<file path="config.mk">
export PLATFORM = asap7
export DESIGN_NAME = idex_stage
export DESIGN_NICKNAME = d
export VERILOG_FILES = /design/src/rtl/pipe_pkg.sv /design/src/rtl/idex_stage_hazard_detect.sv /design/src/rtl/idex_stage.sv
export SDC_FILE = /design/constraint.sdc
export NUM_CORES = 1
export LEC_CHECK = 0
export BUFFER_PORTS_ARGS = -buffer_cell BUFx2_ASAP7_75t_R
export CELL_PAD_IN_SITES_DETAIL_PLACEMENT = 0
export CELL_PAD_IN_SITES_GLOBAL_PLACEMENT = 1
export CORE_MARGIN = 1
export CORE_UTILIZATION = 40
export CORNER = BC
export CTS_BUF_LIST = BUFx16f_ASAP7_75t_R
export CTS_CLUSTER_DIAMETER = 25
export DETAILED_ROUTE_END_ITERATION = 8
export HOLD_SLACK_MARGIN = 3.0
export PLACE_DENSITY = 0.85
export SYNTH_ARGS = -nofsm -noshare
export SYNTH_HDL_FRONTEND = slang
export SYNTH_SLANG_ARGS = --single-unit
export TNS_END_PERCENT = 20
</file>
<file path="constraint.sdc">
# times in ps, capacitances in fF
create_clock -name clk -period 490 [get_ports clk]
set_clock_uncertainty 5 [all_clocks]
set_input_delay 73.5 -clock clk [delete_from_list [all_inputs] [get_ports clk]]
set_output_delay 73.5 -clock clk [all_outputs]
set_load 0.5 [all_outputs]
</file>
<file path="src/rtl/pipe_pkg.sv">
// Shared pipeline definitions: control-word layout, register-destination
// encodings and the return-address register number.
package pipe_pkg;

  localparam int CTRL_W = 14;

  // Control word, MSB first:
  // regdst[1:0] regwr memrd memwr memtoreg[1:0] alusrc uses_rt aluop[4:0]
  localparam int CTRL_REGDST_LSB   = 12;
  localparam int CTRL_REGWR        = 11;
  localparam int CTRL_MEMRD        = 10;
  localparam int CTRL_MEMWR        = 9;
  localparam int CTRL_MEMTOREG_LSB = 7;
  localparam int CTRL_ALUSRC       = 6;
  localparam int CTRL_USES_RT      = 5;
  localparam int CTRL_ALUOP_LSB    = 0;

  localparam logic [1:0] REGDST_RT   = 2'b00;
  localparam logic [1:0] REGDST_RD   = 2'b01;
  localparam logic [1:0] REGDST_RA   = 2'b10;
  localparam logic [1:0] REGDST_ZERO = 2'b11;

  localparam logic [4:0] REG_RA = 5'd31;

  // Destination register an instruction will write; 0 when it does not write.
  function automatic logic [4:0] dest_reg(input logic [CTRL_W-1:0] ctrl,
                                          input logic [4:0] rt,
                                          input logic [4:0] rd);
    logic [4:0] sel;
    case (ctrl[CTRL_REGDST_LSB +: 2])
      REGDST_RT: sel = rt;
      REGDST_RD: sel = rd;
      REGDST_RA: sel = REG_RA;
      default:   sel = 5'd0;
    endcase
    return ctrl[CTRL_REGWR] ? sel : 5'd0;
  endfunction

endpackage

</file>
<file path="src/rtl/idex_stage_hazard_detect.sv">
// Combinational load-use detector: a load in EX whose destination is a
// source of the instruction currently in ID.
module hazard_detect
  import pipe_pkg::*;
(
  input  logic       ex_valid,
  input  logic       ex_memrd,
  input  logic [4:0] ex_wreg,
  input  logic [4:0] id_rs,
  input  logic [4:0] id_rt,
  input  logic       id_uses_rt,
  output logic       hazard
);

  logic rs_match;
  logic rt_match;

  assign rs_match = (ex_wreg == id_rs);
  assign rt_match = id_uses_rt & (ex_wreg == id_rt);
  assign hazard   = ex_valid & ex_memrd & (ex_wreg != 5'd0) & (rs_match | rt_match);

endmodule

</file>
<file path="src/rtl/idex_stage.sv">
// ID/EX pipeline register with bubble insertion and a saturating bubble count.
// Define IDEX_LOAD_USE_DETECT_EN to enable load-use stall detection.
module idex_stage
  import pipe_pkg::*;
(
  input  logic              clk,
  input  logic              reset,
  input  logic [4:0]        id_rs,
  input  logic [4:0]        id_rt,
  input  logic [4:0]        id_rd,
  input  logic [31:0]       id_rs_data,
  input  logic [31:0]       id_rt_data,
  input  logic [31:0]       id_imm,
  input  logic [31:0]       id_pc4,
  input  logic [CTRL_W-1:0] id_ctrl,
  input  logic              stall_in,
  input  logic              flush_in,
  output logic [4:0]        ex_rs,
  output logic [4:0]        ex_rt,
  output logic [4:0]        ex_wreg,
  output logic [31:0]       ex_rs_data,
  output logic [31:0]       ex_rt_data,
  output logic [31:0]       ex_imm,
  output logic [31:0]       ex_pc4,
  output logic [CTRL_W-1:0] ex_ctrl,
  output logic              ex_valid,
  output logic              hazard_stall,
  output logic [15:0]       bubble_cnt
);

`ifdef IDEX_LOAD_USE_DETECT_EN
  hazard_detect u_hazard_detect (
    .ex_valid   (ex_valid),
    .ex_memrd   (ex_ctrl[CTRL_MEMRD]),
    .ex_wreg    (ex_wreg),
    .id_rs      (id_rs),
    .id_rt      (id_rt),
    .id_uses_rt (id_ctrl[CTRL_USES_RT]),
    .hazard     (hazard_stall)
  );
`else
  assign hazard_stall = 1'b0;
`endif

  logic insert_bubble;
  assign insert_bubble = flush_in | hazard_stall;

  // stall_in outranks any bubble request; a held flush must be re-asserted.
  always_ff @(posedge clk) begin
    if (reset) begin
      ex_rs      <= '0;
      ex_rt      <= '0;
      ex_wreg    <= '0;
      ex_rs_data <= '0;
      ex_rt_data <= '0;
      ex_imm     <= '0;
      ex_pc4     <= '0;
      ex_ctrl    <= '0;
      ex_valid   <= 1'b0;
      bubble_cnt <= '0;
    end else if (!stall_in) begin
      if (insert_bubble) begin
        // Data fields deliberately keep their last values on a bubble.
        ex_rs    <= '0;
        ex_rt    <= '0;
        ex_wreg  <= '0;
        ex_ctrl  <= '0;
        ex_valid <= 1'b0;
        if (bubble_cnt != 16'hFFFF) bubble_cnt <= bubble_cnt + 16'd1;
      end else begin
        ex_rs      <= id_rs;
        ex_rt      <= id_rt;
        ex_wreg    <= dest_reg(id_ctrl, id_rt, id_rd);
        ex_rs_data <= id_rs_data;
        ex_rt_data <= id_rt_data;
        ex_imm     <= id_imm;
        ex_pc4     <= id_pc4;
        ex_ctrl    <= id_ctrl;
        ex_valid   <= 1'b1;
      end
    end
  end

endmodule

</file>
# After elaboration in Yosys (flattened, before gate mapping)
# Cells that the tools add are included.
[classes]
reduce_logical = 3
n_div = 0
multipliers = 0
shifts = 0
eq_ne = 3
bitwise_logic = 2
order_cmp = 0
add_sub_neg = 1
n_mux = 7
[op_table]
columns = ["cell", "count"]
rows = [
  ["$mux W5", 4],
  ["$add A16 B1 Y16 const B", 1],
  ["$ne A16 B16 Y1 const B", 1],
  ["$pmux W5 S3", 1],
  ["$mux W14", 1],
  ["$reduce_and A3 Y1", 1],
  ["$eq A2 B1 Y1 const B", 1],
  ["$eq A2 B2 Y1 const B", 1],
  ["$logic_not A2 Y1", 1],
  ["$not A1 Y1", 2],
  ["$reduce_and A2 Y1", 1],
  ["$mux W1", 1],
]
[word_totals]
romBits = 0
inputBits = 161
word_cells = 26
reg_bits = 174
latchBits = 0
memories = 0
ramBits = 0

# Depth between registers and ports, before layout
[depth]
depth_word = 4
depth_mapped = 6
depth_no_buf = 4

# Worst setup path after synthesis
# No wires, ideal clock.
[synth_path]
path_kind = "input port to flip-flop"
from = "input flush_in"
to = "register bubble_cnt[14]"
required_ps = 469.9
stages = 5
setup_slack_ps = 279.6
arrival_time_ps = 190.3
path_cell_list = "BUFx2 BUFx2 AND5x1 AND5x1 AO21x1"
[synth_via]
elab_chain_cells = 1
[synth_lines]
columns = ["item", "line_no", "source"]
rows = [
  ["from (decl)", "idex_stage.sv:17", "input logic flush_in,"],
  ["$reduce_and A3 Y1 (no source line)", "--", ""],
  ["to (signal assigned)", "idex_stage.sv:69", "if (bubble_cnt != 16'hFFFF) bubble_cnt <= bubble_cnt + 16'd1;"],
  ["to (decl)", "idex_stage.sv:28", "output logic [15:0] bubble_cnt"],
]
# No other way between the ends.
# A chain may end at the register's enable or synchronous reset.

# Worst setup path in the final report
[layout_path]
from = "input flush_in"
to = "register ex_imm[4]"
[layout_via]
elab_chain_cells = 2
[layout_lines]
columns = ["item", "line_no", "source"]
rows = [
  ["$not A1 Y1 (no source line)", "--", ""],
  ["$reduce_and A2 Y1 (no source line)", "--", ""],
  ["to (signal assigned)", "idex_stage.sv:76", "ex_imm <= id_imm;"],
  ["to (decl)", "idex_stage.sv:23", "output logic [31:0] ex_imm,"],
]
# No other way between the ends.

==> results.json <==
{
  "cts_sinks": 174,
  "holdWs_ps": 35.1,
  "core_sq_um": 258,
  "grt_pass1_wl_um": 4030,
  "htreeDepth": 4,
  "timing.final.crit_share": 0.642,
  "numPortBuffers": 334,
  "finalSetupTns_ps": 0,
  "ctsHoldBuffers": 0,
  "wirelength_um": 2620,
  "cp.arrival_ps": 349,
  "ir_drop_uv": 4880,
  "clockRootBuffer": "BUFx16f",
  "worst_pin_slew_ps": 248,
  "slew_headroom": 0.226,
  "grt.overflow.total": 0,
  "pwr-share-comb": 0.127,
  "power_per_cell_area_mw_per_mm2": 9990,
  "initial_core_util": 0.409,
  "synthXorXnorAreaFrac": 0,
  "vias": 8567,
  "swShare": 0.248,
  "fin_nets": 1280,
  "place_congestion": 0.546,
  "vias_per_cell": 6.85,
  "drtPass1Iterations": 4,
  "max_freq_mhz": 3180,
  "synth_fp_nets": 995,
  "cts_buffers": 17,
  "drt-initial-drc-count": 249,
  "synth_cell_type_count": 29,
  "wl_per_cell_um": 2.09,
  "worstPathMaxFanout": 70,
  "worstPathRequired_ps": 525,
  "netlist_area_sq_um": 106,
  "layout-drive-gt1-share": 0.479,
  "hold_viol_final": 0,
  "clkPwrFrac": 0.447,
  "synth_comb_area_leader": "compound AO/OA/AOI/OAI gates",
  "cts_resized": 0,
  "final_common_cell": "BUFx2",
  "area_growth_pct": 29.3,
  "hpwl_um": 1850,
  "synth_compound_area_frac": 0.202,
  "ys_warn_count": 1,
  "synthAdderAreaFrac": 0,
  "synth_seq_area_share": 0.480,
  "cts_setup_buffers": 0,
  "synthCells": 834,
  "route.detailed.drc": 0,
  "maxSlewViolCount": 0,
  "hold_path.class": "in2reg",
  "cts_buffer_depth": 2,
  "p_int_uw": 1030,
  "syn_avg_cell_area_sq_um": 0.127,
  "drv_cap": 0,
  "status": "finished clean",
  "die-area_sq_um": 333,
  "cts_tree": "done",
  "setup_viol": 0,
  "ys_ff_latch": 174,
  "seq_power_share": 0.426,
  "die_w_um": 18.2,
  "layout_common_cells": "333 x BUFx2, 184 x INVx1, 174 x DFFHQNx1",
  "rsz0062_at_grt": "false",
  "power_switching_uw": 339,
  "placementRows": 59,
  "cp-end-kind": "flop",
  "crit_type": "in2reg",
  "period_needed_ps": 314,
  "yosys.area_share.simple": 0.187,
  "grt_pass1_vias": 7763,
  "cp-start-kind": "input port",
  "clk_pin_slew_ps": 12,
  "ios": 336,
  "clock_latency_ps": 48,
  "p_leak_uw": 0.0850,
  "grt_start_max_net_pins": 123,
  "ant_nets": 0,
  "die_y_um": 18.2,
  "grt_use_total": 0.0916,
  "num_antenna_cells": 0
}
[layer usage]
metal / vias up / share of wire / global-route usage / wire length (um)
M7: - / 0 / 0 / 0
M6: 0 / 0 / 0 / 0
M5: 0 / 0.068 / 0.0416 / 178
M4: 177 / 0.13 / 0.0527 / 331
M3: 607 / 0.41 / 0.149 / 1070
M2: 4419 / 0.40 / 0.215 / 1030
M1: 3364 / - / - / -
[worst max-delay path, cell delays in order]
cell and delay (ps):
BUFx2 48, NOR2x2 62, BUFx6f 40, OA211x2 49
[state kept, by name (all words and copies together) (netlist names), 14 cells and up]
signal and count:
ex_pc4 32, ex_ctrl 14, ex_rt_data 32, bubble_cnt 16
ex_imm 32, ex_rs_data 32
[cell type report]
type	count	area [sq um]
multi-input combinational	402	41.2
tie	1	0.0437
clock buffer	18	5.77
inverter	182	7.98
tap	118	3.44
fill	1384	122
sequential	174	50.7
clock inverter	14	2.16
timing repair buffer	341	25.2
[power by group through the flow]
stage                     Sequential, uW  Combinational [uW]  Clock [uW]
final                                581                 174         609
after global routing                 582                 183         634
after CTS                            582                 174         618
after detailed placement             596                 173           0
after global placement               596                 173           0
after floorplan                      596                 106           0
[synth_stat cells]
| library cell | n | area share |
|---|---|---|
| OR3x2 | 1 | 0.00097 |
| INVx1 | 182 | 0.075 |
| AND3x1 | 12 | 0.0099 |
| AND4x1 | 1 | 0.00097 |
| OR4x1 | 8 | 0.0077 |
| BUFx2 | 71 | 0.049 |
| AOI211x1 | 1 | 0.0017 |
| TIELOx1 | 1 | 0.00041 |
| DFFHQNx1 | 174 | 0.48 |
| NOR3x1 | 3 | 0.0046 |
| AO21x2 | 1 | 0.00097 |
| AND5x1 | 3 | 0.0033 |
| OR3x1 | 139 | 0.12 |
| AND4x2 | 1 | 0.0011 |
| OA21x2 | 1 | 0.00097 |
| BUFx6f | 3 | 0.0041 |
| AO22x1 | 22 | 0.027 |
| OR4x2 | 2 | 0.0022 |
| OR2x2 | 3 | 0.0025 |
| AO32x1 | 5 | 0.0055 |
| OAI21x1 | 10 | 0.011 |
| BUFx4f | 1 | 0.0011 |
| AO21x1 | 11 | 0.0091 |
| AOI21x1 | 2 | 0.0022 |
| NAND2x1 | 4 | 0.0033 |
| AND2x2 | 31 | 0.026 |
| OR5x1 | 2 | 0.0022 |
| OA211x2 | 130 | 0.14 |
| NOR2x1 | 9 | 0.0075 |
[final timing paths]
kind | depth (start not counted) | to | start | slack (ps)
hold / removal | 2 | ex_valid | reset | 35
setup reg to reg | 4 | bubble_cnt[13] | bubble_cnt[3] | 277
hold reg to reg | 1 | ex_valid | ex_valid | 37
setup / recovery | 4 | ex_imm[4] | flush_in | 176
[stage by stage]
| stage | area (sq um) | power, uW | utilization | std cells | setup WS (ps) |
|---|---|---|---|---|---|
| after global routing | 137 | 1400 | 0.529 | 1250 | 198 |
| after CTS | 137 | 1370 | 0.529 | 1250 | 233 |
| final | 137 | 1360 | 0.529 | 1250 | 176 |
| after global placement | 129 | 769 | 0.498 | 1218 | 180 |
| after floorplan | 106 | 701 | - | 834 | 280 |
| after detailed placement | 129 | 770 | 0.498 | 1218 | 178 |
[cell families (layout without fill, tap and decap cells)]
logic type | count (synthesis) | count (layout)
simple gates | 219 | 219
buf+inv | 257 | 555
flops | 174 | 174
compound gates | 183 | 183
other cells | 1 | 1
No activity file was read; power rests on OpenSTA's default activity.
